### src/rtl/alu_norm_pkg.sv
// Shared types and helpers for the ALU normalisation path.
// Holds the shift opcode and element-width encodings plus a width lookup.
package alu_norm_pkg;

  // Shift operation carried alongside each operand beat.
  typedef enum logic [1:0] {
    SH_SLL = 2'd0,
    SH_SRL = 2'd1,
    SH_SRA = 2'd2,
    SH_ROR = 2'd3
  } shift_op_e;

  // Selected element width; the top encoding is reserved.
  typedef enum logic [1:0] {
    SEW8     = 2'd0,
    SEW16    = 2'd1,
    SEW32    = 2'd2,
    SEW_RSVD = 2'd3
  } sew_e;

  // log2 of the widest element; this is the number of log-shifter stages.
  localparam int unsigned MAX_SEW_LOG2 = 32'd5;

  // Element width in bits for a SEW encoding; 0 for the reserved code.
  function automatic int unsigned sew_bits(input sew_e sew);
    case (sew)
      SEW8:    return 32'd8;
      SEW16:   return 32'd16;
      SEW32:   return 32'd32;
      default: return 32'd0;
    endcase
  endfunction

endpackage

### src/rtl/vshift_sew_core.sv
// Combinational packed-element shifter.
// Each lane is split into independent elements of the selected width. A
// log-shifter applies shifts of 1, 2, 4, ... per element; every stage only
// sources bits from inside the same element, so nothing crosses an element
// boundary. Only the low log2(SEW) bits of each element's shift amount are
// used because stages at or above the element width are skipped.
module vshift_sew_core
  import alu_norm_pkg::*;
#(
  parameter int unsigned DATA_WIDTH = 32
) (
  input  logic [DATA_WIDTH-1:0] a,
  input  logic [DATA_WIDTH-1:0] shift,
  input  shift_op_e             op,
  input  sew_e                  sew,
  output logic [DATA_WIDTH-1:0] result,
  output logic                  illegal
);

  // Log-shift of every element of width w. w is a constant at each call
  // site, so all index arithmetic folds to fixed wiring.
  function automatic logic [DATA_WIDTH-1:0] log_shift(
    input logic [DATA_WIDTH-1:0] src,
    input logic [DATA_WIDTH-1:0] amt,
    input shift_op_e             op_sel,
    input int unsigned           w
  );
    logic [DATA_WIDTH-1:0] cur;
    logic [DATA_WIDTH-1:0] nxt;
    int unsigned           step;
    int unsigned           base;
    int unsigned           offs;
    int unsigned           idx_l;
    int unsigned           idx_r;
    int unsigned           idx_rot;
    cur     = src;
    nxt     = src;
    step    = 32'd0;
    base    = 32'd0;
    offs    = 32'd0;
    idx_l   = 32'd0;
    idx_r   = 32'd0;
    idx_rot = 32'd0;
    for (int unsigned s = 32'd0; s < MAX_SEW_LOG2; s++) begin
      step = 32'd1 << s;
      if (step < w) begin
        for (int unsigned j = 32'd0; j < DATA_WIDTH; j++) begin
          offs    = j % w;
          base    = j - offs;
          // Out-of-element sources fall back to j; the fill value is chosen below.
          idx_l   = (offs >= step) ? (j - step) : j;
          idx_r   = ((offs + step) < w) ? (j + step) : j;
          idx_rot = base + ((offs + step) % w);
          if (amt[base + s]) begin
            case (op_sel)
              SH_SLL:  nxt[j] = (offs >= step) ? cur[idx_l] : 1'b0;
              SH_SRL:  nxt[j] = ((offs + step) < w) ? cur[idx_r] : 1'b0;
              SH_SRA:  nxt[j] = ((offs + step) < w) ? cur[idx_r] : cur[base + w - 32'd1];
              SH_ROR:  nxt[j] = cur[idx_rot];
              default: nxt[j] = cur[j];
            endcase
          end else begin
            nxt[j] = cur[j];
          end
        end
        cur = nxt;
      end else begin
        nxt = cur;
      end
    end
    return cur;
  endfunction

  // Select the per-width shifter; the reserved width passes the operand through and flags it.
  always_comb begin
    result  = a;
    illegal = 1'b0;
    case (sew)
      SEW8: begin
        result  = log_shift(a, shift, op, sew_bits(SEW8));
        illegal = 1'b0;
      end
      SEW16: begin
        result  = log_shift(a, shift, op, sew_bits(SEW16));
        illegal = 1'b0;
      end
      SEW32: begin
        result  = log_shift(a, shift, op, sew_bits(SEW32));
        illegal = 1'b0;
      end
      default: begin
        result  = a;
        illegal = 1'b1;
      end
    endcase
  end

endmodule

### src/rtl/alu_vshift_pipe.sv
// Pipelined, SEW-aware vector-lane shifter.
// The combinational shift core feeds a chain of elastic register stages with
// valid/ready on both sides. A stage advances when it is empty or when the
// stage after it (or the consumer, for the last stage) takes its beat, so
// bubbles collapse and a full pipe accepts and emits in the same cycle.
// flush_i empties the pipe on the next edge and overrides every load.
module alu_vshift_pipe
  import alu_norm_pkg::*;
#(
  parameter int unsigned DATA_WIDTH  = 32,
  parameter int unsigned PIPE_STAGES = 2
) (
  input  logic                  clk_i,
  input  logic                  rst_ni,
  input  logic                  flush_i,
  input  logic                  in_valid_i,
  output logic                  in_ready_o,
  input  logic [1:0]            op_i,
  input  logic [1:0]            sew_i,
  input  logic [DATA_WIDTH-1:0] a_i,
  input  logic [DATA_WIDTH-1:0] shift_i,
  output logic                  out_valid_o,
  input  logic                  out_ready_i,
  output logic [DATA_WIDTH-1:0] result_o,
  output logic                  illegal_o
);

  localparam int unsigned LAST = PIPE_STAGES - 32'd1;

  logic [DATA_WIDTH-1:0]  core_result_s;
  logic                   core_illegal_s;
  logic [PIPE_STAGES:0]   adv_s;
  logic [PIPE_STAGES-1:0] valid_r;
  logic [PIPE_STAGES-1:0] illegal_r;
  logic [DATA_WIDTH-1:0]  result_r [PIPE_STAGES];

  vshift_sew_core #(
    .DATA_WIDTH (DATA_WIDTH)
  ) u_core (
    .a       (a_i),
    .shift   (shift_i),
    .op      (shift_op_e'(op_i)),
    .sew     (sew_e'(sew_i)),
    .result  (core_result_s),
    .illegal (core_illegal_s)
  );

  // Advance enables, resolved from the consumer back towards the input.
  always_comb begin
    adv_s              = {(PIPE_STAGES + 1){1'b0}};
    adv_s[PIPE_STAGES] = out_ready_i;
    for (int k = int'(PIPE_STAGES) - 1; k >= 0; k--) begin
      adv_s[k] = ~valid_r[k] | adv_s[k + 1];
    end
  end

  assign in_ready_o = adv_s[0];

  // Stage registers: flush clears occupancy; datapath bits only load with a valid beat.
  always_ff @(posedge clk_i or negedge rst_ni) begin
    if (!rst_ni) begin
      valid_r   <= {PIPE_STAGES{1'b0}};
      illegal_r <= {PIPE_STAGES{1'b0}};
      for (int k = 0; k < int'(PIPE_STAGES); k++) begin
        result_r[k] <= {DATA_WIDTH{1'b0}};
      end
    end else if (flush_i) begin
      valid_r <= {PIPE_STAGES{1'b0}};
    end else begin
      if (adv_s[0]) begin
        valid_r[0] <= in_valid_i;
        if (in_valid_i) begin
          result_r[0]  <= core_result_s;
          illegal_r[0] <= core_illegal_s;
        end
      end
      for (int k = 1; k < int'(PIPE_STAGES); k++) begin
        if (adv_s[k]) begin
          valid_r[k] <= valid_r[k - 1];
          if (valid_r[k - 1]) begin
            result_r[k]  <= result_r[k - 1];
            illegal_r[k] <= illegal_r[k - 1];
          end
        end
      end
    end
  end

  assign out_valid_o = valid_r[LAST];
  assign result_o    = result_r[LAST];
  assign illegal_o   = illegal_r[LAST];

endmodule

### config.mk
export PLATFORM = asap7
export DESIGN_NAME = alu_vshift_pipe
export DESIGN_NICKNAME = d
export VERILOG_FILES = /design/src/rtl/alu_norm_pkg.sv /design/src/rtl/vshift_sew_core.sv /design/src/rtl/alu_vshift_pipe.sv
export SDC_FILE = /design/constraint.sdc
export NUM_CORES = 1
export LEC_CHECK = 0
export ABC_CLOCK_PERIOD_IN_PS = 693
export BUFFER_PORTS_ARGS = -buffer_cell BUFx2_ASAP7_75t_R
export CELL_PAD_IN_SITES_DETAIL_PLACEMENT = 1
export CELL_PAD_IN_SITES_GLOBAL_PLACEMENT = 1
export CORE_MARGIN = 3
export CORE_UTILIZATION = 53
export CORNER = TC
export CTS_BUF_LIST = BUFx8_ASAP7_75t_R
export DETAILED_ROUTE_END_ITERATION = 7
export GPL_TIMING_DRIVEN = 0
export PLACE_DENSITY_LB_ADDON = 0.12
export SYNTH_ARGS = -nofsm -noshare
export SYNTH_HDL_FRONTEND = slang
export SYNTH_SLANG_ARGS = --single-unit
### constraint.sdc
# times in ps, capacitances in fF
create_clock -name clk_i -period 693 [get_ports clk_i]
set_input_delay 34.65 -clock clk_i [delete_from_list [all_inputs] [get_ports clk_i]]
set_output_delay 34.65 -clock clk_i [all_outputs]
set_load 0.5 [all_outputs]
### asap7_excerpts/config.mk
# From asap7/config.mk (excerpt)
# A value set with ?= is a default, which the design's own settings replace.
export DONT_USE_CELLS          = *x1p*_ASAP7* *xp*_ASAP7*
export DONT_USE_CELLS          += SDF* ICG*
export PLACE_DENSITY ?= 0.60
export MIN_ROUTING_LAYER       ?= M2
export MIN_CLK_ROUTING_LAYER   ?= M4
export MAX_ROUTING_LAYER       ?= M7
### asap7_excerpts/tech.lef
# From asap7/lef/asap7_tech_1x_201209.lef (excerpt)
LAYER M1
  TYPE ROUTING ;
  DIRECTION VERTICAL ;
  PITCH 0.036 ;
  WIDTH 0.018 ;
END M1
LAYER M2
  TYPE ROUTING ;
  DIRECTION HORIZONTAL ;
  WIDTH 0.018 ;
  PITCH 0.045 0.036 ;
END M2
LAYER M3
  TYPE ROUTING ;
  DIRECTION VERTICAL ;
  PITCH 0.036 ;
  WIDTH 0.018 ;
END M3
LAYER M4
  TYPE ROUTING ;
  DIRECTION HORIZONTAL ;
  PITCH 0.048 ;
  WIDTH 0.024 ;
END M4
LAYER M5
  TYPE ROUTING ;
  DIRECTION VERTICAL ;
  PITCH 0.048 ;
  WIDTH 0.024 ;
END M5
LAYER M6
  TYPE ROUTING ;
  DIRECTION HORIZONTAL ;
  PITCH 0.064 ;
  WIDTH 0.032 ;
END M6
LAYER M7
  TYPE ROUTING ;
  DIRECTION VERTICAL ;
  PITCH 0.064 ;
  WIDTH 0.032 ;
  TYPE ROUTING ;
  DIRECTION VERTICAL ;
END M7
# From asap7/lef/asap7sc7p5t_28_R_1x_220121a.lef (excerpt)
SITE asap7sc7p5t
  CLASS CORE ;
  SIZE 0.054 BY 0.270 ;
END asap7sc7p5t
### asap7_excerpts/setRC.tcl
# From asap7/setRC.tcl (excerpt)
# Resistance in kohm and capacitance in fF, per um of wire. Final timing uses extracted values instead.
set_layer_rc -layer M2 -resistance 4.62311E-02 -capacitance 1.84542E-01
set_layer_rc -layer M3 -resistance 3.63251E-02 -capacitance 1.53955E-01
set_layer_rc -layer M4 -resistance 2.03083E-02 -capacitance 1.89434E-01
set_layer_rc -layer M5 -resistance 1.93005E-02 -capacitance 1.71593E-01
set_layer_rc -layer M6 -resistance 1.18619E-02 -capacitance 1.76146E-01
set_layer_rc -layer M7 -resistance 1.25311E-02 -capacitance 1.47030E-01
set_wire_rc -signal -resistance 3.23151E-02 -capacitance 1.73323E-01
set_wire_rc -clock -resistance 5.13971E-02 -capacitance 1.44549E-01
### asap7_excerpts/cells.lib
/* Parts of the Liberty data used for synthesis and timing (excerpt, values as in the source).
   Cells: for some kinds of gate, the type with the most total area after synthesis (run 1). Some
   cells of the worst setup path after layout (run 1) are included. Delay tables are given for some
   arcs of that path, cut to the rows and columns near its slews and loads. Of an arc's conditions,
   only those that set its delay on the path are kept. All files have the units and conditions of
   the first. Other cells, attributes and tables are omitted. */
/* asap7/lib/NLDM/asap7sc7p5t_AO_RVT_TT_nldm_211120.lib.gz */
library (asap7sc7p5t_AO_RVT_TT_nldm_211120) {
  delay_model : table_lookup;
  capacitive_load_unit (1,ff);
  leakage_power_unit : "1pW";
  time_unit : "1ps";
  voltage_unit : "1V";
  nom_temperature : 25;
  nom_voltage : 0.7;
  operating_conditions (PVT_0P7V_25C) {
    process : 1;
    temperature : 25;
    voltage : 0.7;
  }
  lu_table_template (delay_template_7x7_x1) {
    variable_1 : input_net_transition;
    variable_2 : total_output_net_capacitance;
  }
  cell (AO21x1_ASAP7_75t_R) {
    area : 0.08748;
    leakage_power () {
      value : 121.333;
    }
    pin (Y) {
      direction : output;
      function : "(A1 * A2) + (B)";
      max_capacitance : 46.08;
    }
    pin (A1) {
      direction : input;
      capacitance : 0.556025;
      rise_capacitance : 0.556025;
      fall_capacitance : 0.547479;
    }
    pin (A2) {
      direction : input;
      capacitance : 0.57002;
      rise_capacitance : 0.57002;
      fall_capacitance : 0.56961;
    }
    pin (B) {
      direction : input;
      capacitance : 0.570737;
      rise_capacitance : 0.56451;
      fall_capacitance : 0.570737;
    }
  }
  cell (AO31x2_ASAP7_75t_R) {
    area : 0.23328;
    pin (Y) {
      direction : output;
      function : "(A1 * A2 * A3) + (B)";
      max_capacitance : 92.16;
      timing () {
        related_pin : "B";
        timing_sense : positive_unate;
        timing_type : combinational;
        when : "(A1 * A2 * !A3)";
        cell_rise (delay_template_7x7_x1) {
          index_1 ("20, 40");
          index_2 ("1.44, 2.88");
          values ( \
            "27.9571, 31.9577", \
            "34.2765, 38.3376" \
          );
        }
      }
    }
    pin (A1) {
      direction : input;
      capacitance : 1.10756;
      rise_capacitance : 1.09548;
      fall_capacitance : 1.10756;
    }
    pin (A2) {
      direction : input;
      capacitance : 1.03094;
      rise_capacitance : 1.03094;
      fall_capacitance : 1.02899;
    }
    pin (A3) {
      direction : input;
      capacitance : 1.02065;
      rise_capacitance : 1.02065;
      fall_capacitance : 1.01781;
    }
    pin (B) {
      direction : input;
      capacitance : 0.911775;
      rise_capacitance : 0.911775;
      fall_capacitance : 0.910546;
    }
  }
  cell (AOI22x1_ASAP7_75t_R) {
    area : 0.1458;
    pin (Y) {
      direction : output;
      function : "(!A1 * !B1) + (!A1 * !B2) + (!A2 * !B1) + (!A2 * !B2)";
      max_capacitance : 46.08;
      timing () {
        related_pin : "A2";
        timing_sense : negative_unate;
        timing_type : combinational;
        when : "(A1 * !B1 * B2)";
        cell_rise (delay_template_7x7_x1) {
          index_1 ("20, 40, 80, 160");
          index_2 ("0.72, 1.44");
          values ( \
            "15.9519, 18.8984", \
            "20.5719, 24.5059", \
            "26.7299, 32.0124", \
            "35.2731, 42.1857" \
          );
        }
      }
    }
    pin (A1) {
      direction : input;
      capacitance : 1.07125;
      rise_capacitance : 1.07125;
      fall_capacitance : 1.05369;
    }
    pin (A2) {
      direction : input;
      capacitance : 1.20547;
      rise_capacitance : 1.20541;
      fall_capacitance : 1.20547;
    }
    pin (B1) {
      direction : input;
      capacitance : 0.977455;
      rise_capacitance : 0.977455;
      fall_capacitance : 0.976512;
    }
    pin (B2) {
      direction : input;
      capacitance : 1.12135;
      rise_capacitance : 1.10734;
      fall_capacitance : 1.12135;
    }
  }
}
/* asap7/lib/NLDM/asap7sc7p5t_INVBUF_RVT_TT_nldm_220122.lib.gz */
library (asap7sc7p5t_INVBUF_RVT_TT_nldm_211120) {
  lu_table_template (delay_template_7x7_x1) {
    variable_1 : input_net_transition;
    variable_2 : total_output_net_capacitance;
  }
  cell (BUFx2_ASAP7_75t_R) {
    area : 0.0729;
    leakage_power () {
      value : 136.426;
    }
    pin (Y) {
      direction : output;
      function : "A";
      max_capacitance : 92.16;
      timing () {
        related_pin : "A";
        timing_sense : positive_unate;
        timing_type : combinational;
        cell_fall (delay_template_7x7_x1) {
          index_1 ("10, 20, 40, 80");
          index_2 ("2.88, 5.76, 11.52, 23.04");
          values ( \
            "23.2247, 28.4881, 38.1668, 57.0363", \
            "26.8191, 32.0155, 41.7962, 60.6564", \
            "33.4216, 38.7057, 48.4234, 67.1997", \
            "42.5447, 48.1008, 57.9234, 76.8625" \
          );
        }
      }
    }
    pin (A) {
      direction : input;
      capacitance : 0.534279;
      rise_capacitance : 0.534279;
      fall_capacitance : 0.53423;
    }
  }
  cell (INVx1_ASAP7_75t_R) {
    area : 0.04374;
    pin (Y) {
      direction : output;
      function : "!A";
      max_capacitance : 46.08;
      timing () {
        related_pin : "A";
        timing_sense : negative_unate;
        timing_type : combinational;
        cell_fall (delay_template_7x7_x1) {
          index_1 ("20, 40");
          index_2 ("0.72, 1.44");
          values ( \
            "10.1061, 13.3743", \
            "13.269, 17.8226" \
          );
        }
      }
    }
    pin (A) {
      direction : input;
      capacitance : 0.619928;
      rise_capacitance : 0.619928;
      fall_capacitance : 0.619647;
    }
  }
}
/* asap7/lib/NLDM/asap7sc7p5t_OA_RVT_TT_nldm_211120.lib.gz */
library (asap7sc7p5t_OA_RVT_TT_nldm_211120) {
  cell (OA21x2_ASAP7_75t_R) {
    area : 0.10206;
    leakage_power () {
      value : 177.822;
    }
    pin (Y) {
      direction : output;
      function : "(A1 * B) + (A2 * B)";
      max_capacitance : 92.16;
    }
    pin (A1) {
      direction : input;
      capacitance : 0.554684;
      rise_capacitance : 0.547145;
      fall_capacitance : 0.554684;
    }
    pin (A2) {
      direction : input;
      capacitance : 0.584891;
      rise_capacitance : 0.583924;
      fall_capacitance : 0.584891;
    }
    pin (B) {
      direction : input;
      capacitance : 0.572654;
      rise_capacitance : 0.572654;
      fall_capacitance : 0.565111;
    }
  }
}
/* asap7/lib/NLDM/asap7sc7p5t_SEQ_RVT_TT_nldm_220123.lib */
library (asap7sc7p5t_SEQ_RVT_TT_nldm_220123) {
  lu_table_template (delay_template_7x7) {
    variable_1 : input_net_transition;
    variable_2 : total_output_net_capacitance;
  }
  cell (DFFASRHQNx1_ASAP7_75t_R) {
    area : 0.37908;
    leakage_power () {
      value : 288.555;
    }
    pin (QN) {
      direction : output;
      function : "IQN";
      max_capacitance : 46.08;
      timing () {
        related_pin : "CLK";
        timing_sense : non_unate;
        timing_type : rising_edge;
        cell_rise (delay_template_7x7) {
          index_1 ("10, 20, 40");
          index_2 ("1.44, 2.88, 5.76");
          values ( \
            "58.1956, 66.7304, 80.8384", \
            "61.5683, 70.0939, 84.197", \
            "67.1315, 75.668, 89.7751" \
          );
        }
      }
    }
    pin (CLK) {
      direction : input;
      capacitance : 0.462899;
      rise_capacitance : 0.462899;
      fall_capacitance : 0.461096;
    }
    pin (D) {
      direction : input;
      capacitance : 0.561679;
      rise_capacitance : 0.561679;
      fall_capacitance : 0.558755;
    }
    pin (RESETN) {
      direction : input;
      capacitance : 0.73979;
      rise_capacitance : 0.73979;
      fall_capacitance : 0.737324;
    }
    pin (SETN) {
      direction : input;
      capacitance : 1.07945;
      rise_capacitance : 1.07724;
      fall_capacitance : 1.07945;
    }
    ff (IQN,IQNN) {
      clear : "!SETN";
      clocked_on : "CLK";
      next_state : "!D";
      preset : "!RESETN";
    }
  }
}
/* asap7/lib/NLDM/asap7sc7p5t_SIMPLE_RVT_TT_nldm_211120.lib.gz */
library (asap7sc7p5t_SIMPLE_RVT_TT_nldm_211120) {
  lu_table_template (delay_template_7x7_x1) {
    variable_1 : input_net_transition;
    variable_2 : total_output_net_capacitance;
  }
  cell (OR3x1_ASAP7_75t_R) {
    area : 0.08748;
    pin (Y) {
      direction : output;
      function : "(A) + (B) + (C)";
      max_capacitance : 46.08;
      timing () {
        related_pin : "C";
        timing_sense : positive_unate;
        timing_type : combinational;
        cell_fall (delay_template_7x7_x1) {
          index_1 ("10, 20");
          index_2 ("0.72, 1.44, 2.88");
          values ( \
            "29.074, 32.6708, 38.621", \
            "31.1625, 34.7543, 40.6799" \
          );
        }
      }
    }
    pin (A) {
      direction : input;
      capacitance : 0.591509;
      rise_capacitance : 0.591509;
      fall_capacitance : 0.589412;
    }
    pin (B) {
      direction : input;
      capacitance : 0.553062;
      rise_capacitance : 0.541743;
      fall_capacitance : 0.553062;
    }
    pin (C) {
      direction : input;
      capacitance : 0.553348;
      rise_capacitance : 0.540973;
      fall_capacitance : 0.553348;
    }
  }
}
* Use of the excerpt's cells after synthesis (run 1)
** Instances and area
- DFFASRHQNx1 :: number 68, area 25.777 sq um
- AO21x1 :: number 212, area 18.546 sq um
- OA21x2 :: number 161, area 16.432 sq um
- BUFx2 :: number 197, area 14.361 sq um
- OR3x1 :: number 73, area 6.386 sq um
- AO31x2 :: number 15, area 3.499 sq um
- INVx1 :: number 74, area 3.237 sq um
- AOI22x1 :: number 8, area 1.166 sq um
- types not in the excerpt (37) :: number 866, area 100.981 sq um
- total :: number 1674, area 190.386 sq um

* Worst setup path after layout (run 1), arc by arc
With extracted wires. A load is pins plus wire; the timer also models wire resistance, so a delay can differ from the table's value at that load.
** Launch
- Path type :: reg-to-reg
- Launch clock arrival :: 52.8 ps
** Arc by arc
- DFFASRHQNx1 :: timing arc CLK to QN, transitions rise to rise, input wire delay 0.0 ps, input slew 14.3 ps, load 3.10 fF, arc delay 69.1 ps, arrival at the output 122.0 ps
- OR3x1 :: timing arc B to Y, transitions rise to rise, input wire delay 0.3 ps, input slew 41.8 ps, load 2.34 fF, arc delay 29.7 ps, arrival at the output 152.0 ps
- INVx1 :: timing arc A to Y, transitions rise to fall, input wire delay 0.2 ps, input slew 24.6 ps, load 1.22 fF, arc delay 13.3 ps, arrival at the output 165.5 ps
- OR3x1 :: timing arc C to Y, transitions fall to fall, input wire delay 0.0 ps, input slew 14.3 ps, load 0.61 fF, arc delay 29.4 ps, arrival at the output 194.9 ps
- BUFx2 :: timing arc A to Y, transitions fall to fall, input wire delay 0.0 ps, input slew 11.0 ps, load 9.22 fF, arc delay 32.9 ps, arrival at the output 227.9 ps
- BUFx2 :: timing arc A to Y, transitions fall to fall, input wire delay 2.2 ps, input slew 39.4 ps, load 9.61 fF, arc delay 43.1 ps, arrival at the output 273.2 ps
- BUFx2 :: timing arc A to Y, transitions fall to fall, input wire delay 0.2 ps, input slew 41.1 ps, load 10.27 fF, arc delay 44.7 ps, arrival at the output 318.1 ps
- BUFx2 :: timing arc A to Y, transitions fall to fall, input wire delay 0.4 ps, input slew 43.4 ps, load 12.70 fF, arc delay 48.9 ps, arrival at the output 367.5 ps
- AOI22x1 :: timing arc A2 to Y, transitions fall to rise, input wire delay 1.7 ps, input slew 52.2 ps, load 1.37 fF, arc delay 26.3 ps, arrival at the output 395.5 ps
- AO31x2 :: timing arc B to Y, transitions rise to rise, input wire delay 0.2 ps, input slew 30.8 ps, load 0.71 fF, arc delay 29.3 ps, arrival at the output 425.0 ps
** End of the path
- Data arrival time :: 425.0 ps
- Data required time :: 727.9 ps
- Path slack :: 302.8 ps

==> summary.txt, run 1 <==
GRT
  • M3 Usage GRT: 29.53%
  • M4 GRT Util: 7.425%
  • M2 usage: 29.77%
  • First-pass GRT wire length: 11330 um
  • GRT Total Usage: 15.00%
  • GR peak layer: M2
  • Total congestion overflow: 0
  • Number of global-route vias before repair: 17200
  • Largest net degree at the start of global routing: 69

Power
  • Tot Pwr: 0.6268 mW
  • VDD IR-drop max: 0.001456 V
  • Leakage: 153.7 nW
  • Power Dens Cells: 3043 nW/um^2

Yosys
  • Avg Inst Size Synth: approximately 0.11 sq um
  • FF+latch count, synth: between 60 and 70
  • Post-synthesis sequential area ratio: between 10% and 20%
  • Warnings, synthesis: 1
  • Syn Inst Count: 1674
  • Mapped cell area: ~190 sq um
  • Synth cell types: 45

Final layout
  • Post-layout util: approximately 58%
  • Post-route cell area: slightly above 200 sq um
  • Fillers: 2816
  • ANT cells: 0
  • Area delta synth->final: 8.187%
  • Share of cells above drive strength 1: 47.07%
  • Final nets: 1909
  • Layout Cells excl Fill: 1978

Floorplanning
  • Core Area: ~350 sq um
  • Row count: 69
  • Vert. Die Dim: 24.95 um
  • Chip Width: about 25 um
  • Io pins: between 100 and 150
  • Initial Utilization: between 50% and 60%
  • Die area: 622.7 sq um

Clock network
  • Clock transition at the registers of the reported paths: 14 ps
  • # Post-CTS Setup Buffers: 0
  • Total CTS buffers: 9
  • Clock buffer depth: 2
  • Post-CTS sizing: 0
  • Htree depth: 3
  • Clock Sinks: slightly below 70
  • Worst skew pair latency: 53 ps
  • Clk root buf: BUFx8
  • TritonCTS clock tree: done

Setup path
  • Crit path kind: reg2reg
  • Reg2reg end: result_r[56]$_DFFE_PN0P_
  • Slowest-stage cell, CP: DFFASRHQNx1
  • Worst path cell trace: OR3x1 -> INVx1 -> OR3x1 -> BUFx2 -> BUFx2 -> BUFx2 -> BUFx2 -> AOI22x1 -> AO31x2
  • R2R depth: 9
  • Crit. End Element: flop
  • CP startpoint: valid_r[1]$_DFFE_PN0P_
  • Worst path max stage delay: 69 ps
  • CP Data Required Time: between 700 and 800 ps
  • Critical Path Sink: result_r[56]$_DFFE_PN0P_
  • FF-to-FF setup slack: 303 ps
  • CP Buf/Inv Count: 5
  • CP Max Fanout: 10
  • Crit path depth: 9
  • Worst path arrival time: 425 ps
  • CP top delay family: buffers and inverters
  • Crit path launch type: flop
  • Most frequent cell on the critical path: BUFx2
  • Worst r2r src: valid_r[1]$_DFFE_PN0P_

Placement
  • Dpl ws: 272.0 ps
  • Routability Congestion: approximately 0.71
  • DP Area: 203.1 sq um
  • Post-DP HPWL: 6558 um
  • I/O Buffers: 79
  • Placed cells: 1958

STA
  • TNS Setup: 0 ps
  • Final worst slack: between 300 and 400 ps
  • Worst Tran Pin Value: 83.94 ps
  • FMAX: 2563 MHz
  • RSZ-0062 raised after global routing: no
  • Hold Slack: 6.405 ps
  • Post-route minimum period: 390.2 ps
  • Max-slew violation count: 0
  • Slew headroom: 73.77%
  • Part of the cycle the worst path needs: 56.30%
  • Finish-stage setup viols: 0
  • Clock skew: 3.178 ps
  • Final count of hold timing violations: 0

Route
  • DRT Wirelength: 8234 um
  • Via count: 20000
  • DRC: 0
  • Antenna viol nets, final: 0
  • Post-DR wirelength/cell: approximately 4.2 um
  • Initial DRC count: about 690
  • Pre-Repair DR Iteration Count: 5
  • Via density: 10.11

Min path
  • Hold crit path type: in2async

Run status
  • Status: finished, final reports clean

Run
  • Max_cap viols: 0
-- routing by layer --
layer	vias to the layer above	wire (um)
M7	-	0
M2	10440	2276
M1	6564	-
M3	2493	3720
M6	0	19
M5	30	620
M4	473	1596
-- power breakdown --
group          internal, mW  total, mW  switching [mW]
Combinational         0.178      0.384           0.206
Clock                0.0504     0.0892          0.0389
Sequential            0.139      0.154          0.0143
-- flip-flops by register name, indices dropped and copies added (netlist names) --
signal	cells
illegal_r	2
valid_r	2
result_r	32
result_o	32
-- cell usage after synthesis --
library cell | n | area [sq um]
NOR2x1 | 33 | 2.887
AND2x2 | 122 | 10.67
NAND3x1 | 2 | 0.3208
NOR3x1 | 5 | 0.8019
AOI221x1 | 7 | 1.429
OA211x2 | 108 | 12.60
OR3x1 | 73 | 6.386
NOR2x2 | 1 | 0.1458
AO33x2 | 4 | 0.5832
OA33x2 | 1 | 0.1458
BUFx2 | 197 | 14.36
AOI21x1 | 21 | 2.449
OA221x2 | 7 | 1.633
XNOR2x2 | 1 | 0.1604
AND2x4 | 1 | 0.1458
AO221x1 | 82 | 11.96
XOR2x2 | 1 | 0.1604
AND4x1 | 13 | 1.327
AO211x2 | 28 | 6.532
OA21x2 | 161 | 16.43
NAND2x1 | 95 | 8.311
OR5x1 | 1 | 0.1166
OA31x2 | 10 | 2.187
AO22x1 | 48 | 6.299
DFFASRHQNx1 | 68 | 25.78
INVx2 | 1 | 0.05832
AOI211x1 | 22 | 3.849
AO21x1 | 212 | 18.55
AO32x1 | 37 | 4.316
BUFx4f | 2 | 0.2333
OR2x2 | 66 | 5.774
OA22x2 | 18 | 2.624
BUFx3 | 14 | 1.225
AO222x2 | 3 | 0.5249
TIEHIx1 | 1 | 0.04374
AOI22x1 | 8 | 1.166
AND3x1 | 67 | 5.861
AO31x2 | 15 | 3.499
BUFx12f | 1 | 0.2624
OAI22x1 | 6 | 0.8748
OA222x2 | 3 | 0.5249
OAI21x1 | 18 | 2.100
INVx1 | 74 | 3.237
BUFx6f | 5 | 0.7290
OR4x1 | 11 | 1.123
-- worst min-delay path by stage --
stage                               end  slack [ps]  cells after the start
2_1_floorplan  illegal_r[0]$_DFFE_PN0P_          13                      0
3_3_place_gp   result_r[38]$_DFFE_PN0P_          59                      1
3_5_place_dp   result_r[50]$_DFFE_PN0P_          60                      1
4_1_cts          valid_r[0]$_DFFE_PN0P_           6                      2
5_1_grt          valid_r[0]$_DFFE_PN0P_           6                      2
6_report        result_o[1]$_DFFE_PN0P_           6                      3
-- layout make-up --
cell class / instances / area, sq um / area share, %
multi-input combinational: 1311 / 144.5 / 70.14
sequential: 68 / 25.78 / 12.52
buffer: 219 / 16.81 / 8.162
timing repair buffer: 84 / 6.619 / 3.214
tap: 138 / 4.024 / 1.954
inverter: 75 / 3.295 / 1.600
tie: 68 / 2.974 / 1.444
clock buffer: 10 / 1.750 / 0.8494
clock inverter: 5 / 0.2624 / 0.1274
-- cells in the final DEF (no fill, tap or decap), drive strengths merged, types with 2 or more instances in the layout --
cell,Yosys,routed
AOI22,8,8
OR2,66,66
NAND3,2,2
AO211,28,28
NOR2,34,34
AO33,4,4
AO221,82,82
OA222,3,3
BUF,219,313
DFFASRHQN,68,68
AOI221,7,7
AOI211,22,22
NOR3,5,5
INV,75,80
AOI21,21,21
OA31,10,10
AND3,67,67
AO21,212,212
AO222,3,3
OAI22,6,6
TIEHI,1,68
AO32,37,37
AO31,15,15
OR4,11,11
OA22,18,18
OR3,73,73
NAND2,95,95
OA21,161,161
OAI21,18,18
OA221,7,7
AO22,48,48
AND4,13,13
AND2,123,123
OA211,108,108
-- tightest hold or removal path, delay by kind of cell --
kind     cells  cell delay (ps)
buf+inv      3               52
-- kinds of logic (layout without fill, tap and decap cells) --
| group | after synthesis | after routing | share of synthesized area (%) |
|---|---|---|---|
| other | 1 | 68 | 0.02297 |
| buffers and inverters | 294 | 393 | 10.56 |
| DFF | 68 | 68 | 13.54 |
| AOI/OAI and AO/OA | 819 | 819 | 52.67 |
| and+or+nand+nor | 490 | 490 | 23.04 |
| xor gates and xnor gates | 2 | 2 | 0.1685 |
-- timing repair --
| item | 4_1_cts | 5_1_grt |
|---|---|---|
| hold buffers | 0 | 3 |
| endpoints found under the setup margin | 0 | 0 |
| hold endpoints to repair | 0 | 10 |
Power figures use the tool's default switching activity.
==> inputs of run 2 (changes only) <==
- ABC_CLOCK_PERIOD_IN_PS: 693 -> 330
- CORE_UTILIZATION: 53 -> 44
- clock period: 693 -> 330 ps (I/O delays scaled with it)
==> run 2 against run 1 <==
Effect of this change: the run now ends with setup timing unresolved; critical path depth up 1; global-route usage down 1.7 points; clock power up 140%; sequential cell count unchanged; highest routed layer is now M7.
==> summary.txt, run 2 (synthesized netlist as in run 1, its figures left out) <==
Run status
  • Failing checks: setup timing
  • Status: finished, violations left

Final layout
  • Commonest non-fill, non-tap cells in the layout: 257 x BUFx2, 211 x AO21x1, 161 x OA21x2
  • Area delta synth->final: 9.481%
  • Post-layout util: approximately half
  • Share of cells above drive strength 1: 47.65%
  • ANT cells: 0
  • Most common cell after layout, fill and taps aside: BUFx2
  • Post-route cell area: 208.4 sq um
  • Layout Cells excl Fill: 2005
  • Final nets: 1921

Setup path
  • FF-to-FF setup slack: 9 ps
  • Worst path cell trace: BUFx6f -> BUFx3 -> OAI21x1 -> NOR2x1 -> AND3x1 -> AO221x1 -> OA211x2 -> AO211x2 -> OR2x2 -> OA222x2
  • Worst path arrival time: 377 ps
  • Worst path max stage delay: 51 ps
  • Worst r2r src: valid_r[1]$_DFFE_PN0P_
  • CP Buf/Inv Count: 2
  • Slowest-stage cell, CP: OAI21x1
  • CP Max Fanout: 10
  • Reg2reg end: result_r[47]$_DFFE_PN0P_
  • Crit path kind: in2reg
  • CP Data Required Time: 375 ps
  • Crit path launch type: primary input
  • R2R depth: 9
  • Crit. End Element: flop
  • CP top delay family: compound AO/OA/AOI/OAI gates

STA
  • Max-slew violation count: 0
  • RSZ-0062 raised after global routing: no
  • Clock skew: 3.128 ps
  • Final count of hold timing violations: 0
  • Part of the cycle the worst path needs: 100.7%
  • Finish-stage setup viols: 2
  • FMAX: 3009 MHz
  • Worst Tran Pin Value: 97.27 ps
  • Final worst slack: -2.359 ps
  • Slew headroom: ~70%
  • Post-route minimum period: 332.4 ps

Power
  • Tot Pwr: 1.356 mW
  • Leakage: roughly 160 nW
  • VDD IR-drop max: 0.003950 V
  • Power Dens Cells: 6503 nW/um^2

Placement
  • DP Area: 203.5 sq um
  • Routability Congestion: about 0.73
  • I/O Buffers: 79
  • Dpl ws: -68.30 ps
  • Post-DP HPWL: 6831 um
  • Placed cells: between 1500 and 2000

Floorplanning
  • Die area: 718.3 sq um
  • Initial Utilization: 44.74%
  • Chip Width: between 20 and 30 um
  • Vert. Die Dim: approximately 27 um
  • Row count: 76
  • Core Area: 425.5 sq um
  • Io pins: 108

Clock network
  • Clock transition at the registers of the reported paths: 17 ps
  • Clock Sinks: 68
  • Total CTS buffers: 9
  • TritonCTS clock tree: done
  • Clk root buf: BUFx8
  • Worst skew pair latency: 54 ps
  • Clock buffer depth: 2
  • Htree depth: 3

Route
  • Post-DR wirelength/cell: 4.296 um
  • Antenna viol nets, final: 0
  • Via density: 10.14
  • DRT Wirelength: about 8600 um
  • Initial DRC count: 631
  • Via count: 20320
  • Pre-Repair DR Iteration Count: 7
  • DRC: 0

GRT
  • First-pass GRT wire length: 11720 um
  • GRT Total Usage: 13.30%
  • Largest net degree at the start of global routing: 69
  • Total congestion overflow: 0
  • Number of global-route vias before repair: 17030

Min path
  • Hold crit path type: in2async

Run
  • Max_cap viols: 0
[run 2: power by group]
part / switching, mW / internal [mW] / total [mW]
clock: 0.0902 / 0.127 / 0.217
combinational: 0.436 / 0.380 / 0.816
sequential: 0.0301 / 0.292 / 0.322
[run 2: repair_timing]
item | CTS | global route
gates resized for setup | 16 | 22
pin swaps | 1 | 4
cloned | 0 | 1
setup buffers | 2 | 6
setup endpoints to repair | 30 | 24
hold buffers | 4 | 3
endpoints found under the hold margin | 2 | 12
[run 2: worst max-delay path by stage]
| stage | cells past startpoint | endpoint | start |
|---|---|---|---|
| after global placement | 10 | result_r[38]$_DFFE_PN0P_ | op_i[0] |
| after global routing | 11 | result_r[38]$_DFFE_PN0P_ | op_i[0] |
| after floorplan | 11 | result_r[49]$_DFFE_PN0P_ | op_i[1] |
| final | 10 | result_r[32]$_DFFE_PN0P_ | op_i[0] |
| after CTS | 11 | result_r[63]$_DFFE_PN0P_ | op_i[0] |
| after detailed placement | 11 | result_r[49]$_DFFE_PN0P_ | shift_i[0] |
[run 2: metrics by stage]
| stage | setup TNS (ps) | hold WS [ps] |
|---|---|---|
| 2_1_floorplan | 0 | -4.663 |
| 3_3_place_gp | -1738 | 46.64 |
| 3_5_place_dp | -1722 | 47.44 |
| 4_1_cts | 0 | 10.87 |
| 5_1_grt | 0 | 8.948 |
| 6_report | -3.276 | 6.390 |
[run 2: worst reg2reg max path, delay by kind of cell, from the launching register on]
kind | cells | stage delay [ps]
DFF | 1 | 61
buffers and inverters | 2 | 38
AOI/OAI and AO/OA | 4 | 127
and+or+nand+nor | 3 | 90
[run 2: per-layer routing]
| layer | up-vias | share of wire [%] | global-route usage (%) | wire, um |
|---|---|---|---|---|
| M1 | 6589 | - | - | - |
| M2 | 10950 | 31 | 28.28 | 2675 |
| M3 | 2401 | 46 | 26.50 | 3991 |
| M4 | 363 | 17 | 5.827 | 1505 |
| M5 | 16 | 4.8 | 3.868 | 416 |
| M6 | 2 | 0.24 | 0.08308 | 21 |
| M7 | - | 0.046 | 0.06167 | 4 |
[run 2: final cells by class]
class	count	area [sq um]
Inverter	75	3.295
Clock inverter	4	0.2770
Timing Repair Buffer	97	7.684
Clock buffer	12	2.100
Sequential cell	68	25.78
Tap cell	152	4.432
Fill cell	3131	217.1
Multi-Input combinational cell	1311	144.5
Buffer	218	17.41
Tie cell	68	2.974
==> inputs of run 3 (changes only) <==
- CTS_BUF_LIST: BUFx8_ASAP7_75t_R -> default
- PLACE_DENSITY_LB_ADDON: 0.12 -> 0.1
- SYNTH_HIERARCHICAL: default -> 1
- SYNTH_MINIMUM_KEEP_SIZE: default -> 0
==> run 3 against run 2 <==
Effect of this change: the run still ends with setup timing unresolved; sequential share of layout area decreased by 0.065 points; worst setup slack got worse by 8.9 ps; global-route usage decreased by 0.12 points; via count fell by 2.5%; synthesized cell count shrank 0.18%; combinational power up 7.1%; sequential cell count is the same; core utilization up 1.4 points; final cell count grew 0.45%; routed wire length is 4.1% lower; die area is 1.7% lower; critical path depth grew 1; critical endpoint is now result_r[44]$_DFFE_PN0P_; largest power group unchanged; highest routed layer unchanged.
==> summary.txt, run 3 <==
Setup path
  • Worst path arrival time: 400 ps
  • CP Data Required Time: 388 ps
  • Crit path kind: in2reg
  • Crit path launch type: primary input
  • CP Max Fanout: 10
  • Crit. End Element: flop

STA
  • Clock skew: between 3 and 4 ps
  • Worst Tran Pin Value: around 77 ps
  • FMAX: 2931 MHz
  • Post-route minimum period: 341.2 ps
  • RSZ-0062 raised after global routing: yes
  • Finish-stage setup viols: 18
  • Slew headroom: 76.05%
  • Final count of hold timing violations: 0
  • Max-slew violation count: 0
  • Final worst slack: -11.24 ps
  • Part of the cycle the worst path needs: 103.4%

Route
  • Post-DR wirelength/cell: 4.100 um
  • Initial DRC count: 598
  • Via density: between 9 and 10
  • Via count: ~20000
  • Antenna viol nets, final: 0
  • DRT Wirelength: 8257 um
  • Pre-Repair DR Iteration Count: 4
  • DRC: 0

Clock network
  • TritonCTS clock tree: done
  • Clock Sinks: about 70
  • Htree depth: 3
  • Worst skew pair latency: 63 ps
  • Clock transition at the registers of the reported paths: 22 ps
  • Clock buffer depth: 2
  • Total CTS buffers: 9
  • Clk root buf: BUFx4

GRT
  • Total congestion overflow: 0
  • Largest net degree at the start of global routing: between 60 and 70
  • GRT Total Usage: 13.17%
  • First-pass GRT wire length: 11300 um
  • Number of global-route vias before repair: 16740

Placement
  • Routability Congestion: 0.7151
  • Post-DP HPWL: 6533 um
  • Dpl ws: -101.5 ps
  • I/O Buffers: 75

Final layout
  • Fillers: 3141
  • Final nets: 1932
  • Share of cells above drive strength 1: 48.12%
  • Commonest non-fill, non-tap cells in the layout: 225 x BUFx2, 205 x AO21x1, 146 x OA21x2
  • Most common cell after layout, fill and taps aside: BUFx2
  • ANT cells: 0
  • Area delta synth->final: 12.47%

Run
  • Max_cap viols: 0

Floorplanning
  • Io pins: roughly 110
  • Vert. Die Dim: 26.58 um
  • Row count: 75
  • Core Area: 415.5 sq um
  • Die area: 706.3 sq um
  • Chip Width: 26.58 um
  • Initial Utilization: between 40 and 50%

Yosys
  • FF+latch count, synth: 68
  • Avg Inst Size Synth: 0.1115 sq um
  • Mapped cell area: approximately 190 sq um
  • Top-count cell post-synth: AO21x1
  • Top cells by area, synth: DFFASRHQNx1 14%, AO21x1 10%, OA21x2 8.0%
  • Simple-gate share of the synthesized area: 22.83%
  • Xor/xnor cell area share of the yosys netlist: 0.1722%
  • Dominant synthesized flop cell: DFFASRHQNx1
  • Compound-Gate Fraction of Synth Area: 51.08%
  • Synth area leader: DFFASRHQNx1
  • Syn Inst Count: 1671
  • Synth cell types: 48
  • Post-synthesis sequential area ratio: about 14%
  • Post-synth top cells: 213 x AO21x1, 199 x BUFx2, 146 x OA21x2
  • Synth top area share: 13.84%
  • FFs w/ async S/R, synth: 100.0%
  • Warnings, synthesis: 33
  • Adder-cell area share of the yosys netlist: 0%
  • Main combinational cell family by area after synthesis: compound AO/OA/AOI/OAI gates

Power
  • Power Dens Cells: 6451 nW/um^2
  • Tot Pwr: 1.352 mW
  • Leakage: 163.9 nW
  • VDD IR-drop max: 0.003885 V

Min path
  • Hold crit path type: in2async

Run status
  • Status: finished, violations left
  • Failing checks: setup timing
## run 3: cell count changes after synthesis, moves of 10 or more
cell | before | now
AND2x2 | 122 | 107
OAI22x1 | 6 | 17
AND3x1 | 67 | 77
AND4x1 | 13 | 47
AO21x2 | 0 | 30
INVx1 | 74 | 112
OR3x1 | 73 | 87
NAND2x1 | 95 | 37
AO22x1 | 48 | 31
OA21x2 | 161 | 146
OR2x2 | 66 | 52
## run 3: worst max-delay path, cell delays in order
cell     delay, ps
BUFx2           28
BUFx3           34
AND3x1          20
OR5x1           65
AO32x1          39
OR4x1           47
AND3x1          23
OR4x1           35
OA211x2         40
AND4x1          21
AO21x2          25
## run 3: area by class of cell
cell class | instances | area (sq um) | area share [%]
clock buffer | 14 | 1.852 | 0.8837
multi-input combinational | 1263 | 139.1 | 66.37
timing repair buffer | 110 | 9.185 | 4.384
tie | 68 | 2.974 | 1.419
inverter | 114 | 5.088 | 2.428
sequential | 68 | 25.78 | 12.30
buffer | 225 | 21.07 | 10.05
clock inverter | 2 | 0.1458 | 0.06958
tap | 150 | 4.374 | 2.087
## run 3: metal layers
layer / track usage, % / up-vias / wire (um)
M1: - / 6607 / -
M3: 26.18 / 2212 / 3816
M2: 28.10 / 10640 / 2543
M7: 0.1349 / - / 9
M4: 4.914 / 344 / 1389
M5: 4.788 / 12 / 485
M6: 0.01715 / 2 / 11
## run 3: repair_timing
| item | 4_1_cts | 5_1_grt |
|---|---|---|
| setup buffers | 7 | 15 |
| resized for setup | 51 | 51 |
| hold buffers | 5 | 4 |
| endpoints found under the hold margin | 6 | 24 |
| gates cloned | 0 | 2 |
| endpoints found under the setup margin | 29 | 24 |
| pin swaps | 12 | 37 |
## run 3: metrics by stage
stage / cell area [sq um] / std cells / hold WS, ps / setup TNS, ps / util, %
detailed placement: 200.4 / 1963 / 36.07 / -2531 / 48.22
global placement: 200.4 / 1963 / 35.47 / -2504 / 48.22
CTS: 204.9 / 1991 / 6.354 / -13.12 / 49.32
floorplan: 190.5 / 1738 / -4.663 / -726.7 / -
global route: 209.5 / 2014 / 6.800 / -39.13 / 50.43
finish: 209.5 / 2014 / 9.745 / -92.74 / 50.43
## run 3: cells by family after synthesis
kind of cell / after synthesis
compound gates: 795
simple gates: 466
buf+inv: 339
flops: 68
xor+xnor: 2
other cells: 1
## run 3: report_power, final
group          internal (mW)  leakage [nW]  total [mW]  switching, mW
Sequential             0.272          11.8       0.287         0.0148
Clock                  0.107          2.56       0.191         0.0841
Combinational          0.424           149       0.874          0.450
## run 3: final timing paths
| path | from | endpoint | slack [ps] | cells past startpoint |
|---|---|---|---|---|
| worst max-delay path | shift_i[0] | result_r[44]$_DFFE_PN0P_ | -11 | 11 |
| worst min-delay path | rst_ni | result_r[43]$_DFFE_PN0P_ | 10 | 5 |
| worst max register to register | valid_r[0]$_DFFE_PN0P_ | result_o[17]$_DFFE_PN0P_ | 88 | 4 |
| worst min register to register | result_r[40]$_DFFE_PN0P_ | result_o[8]$_DFFE_PN0P_ | 68 | 2 |
| max in group asynchronous | rst_ni | result_r[34]$_DFFE_PN0P_ | 259 | 6 |
| min in group clk_i | in_valid_i | result_r[53]$_DFFE_PN0P_ | 11 | 4 |
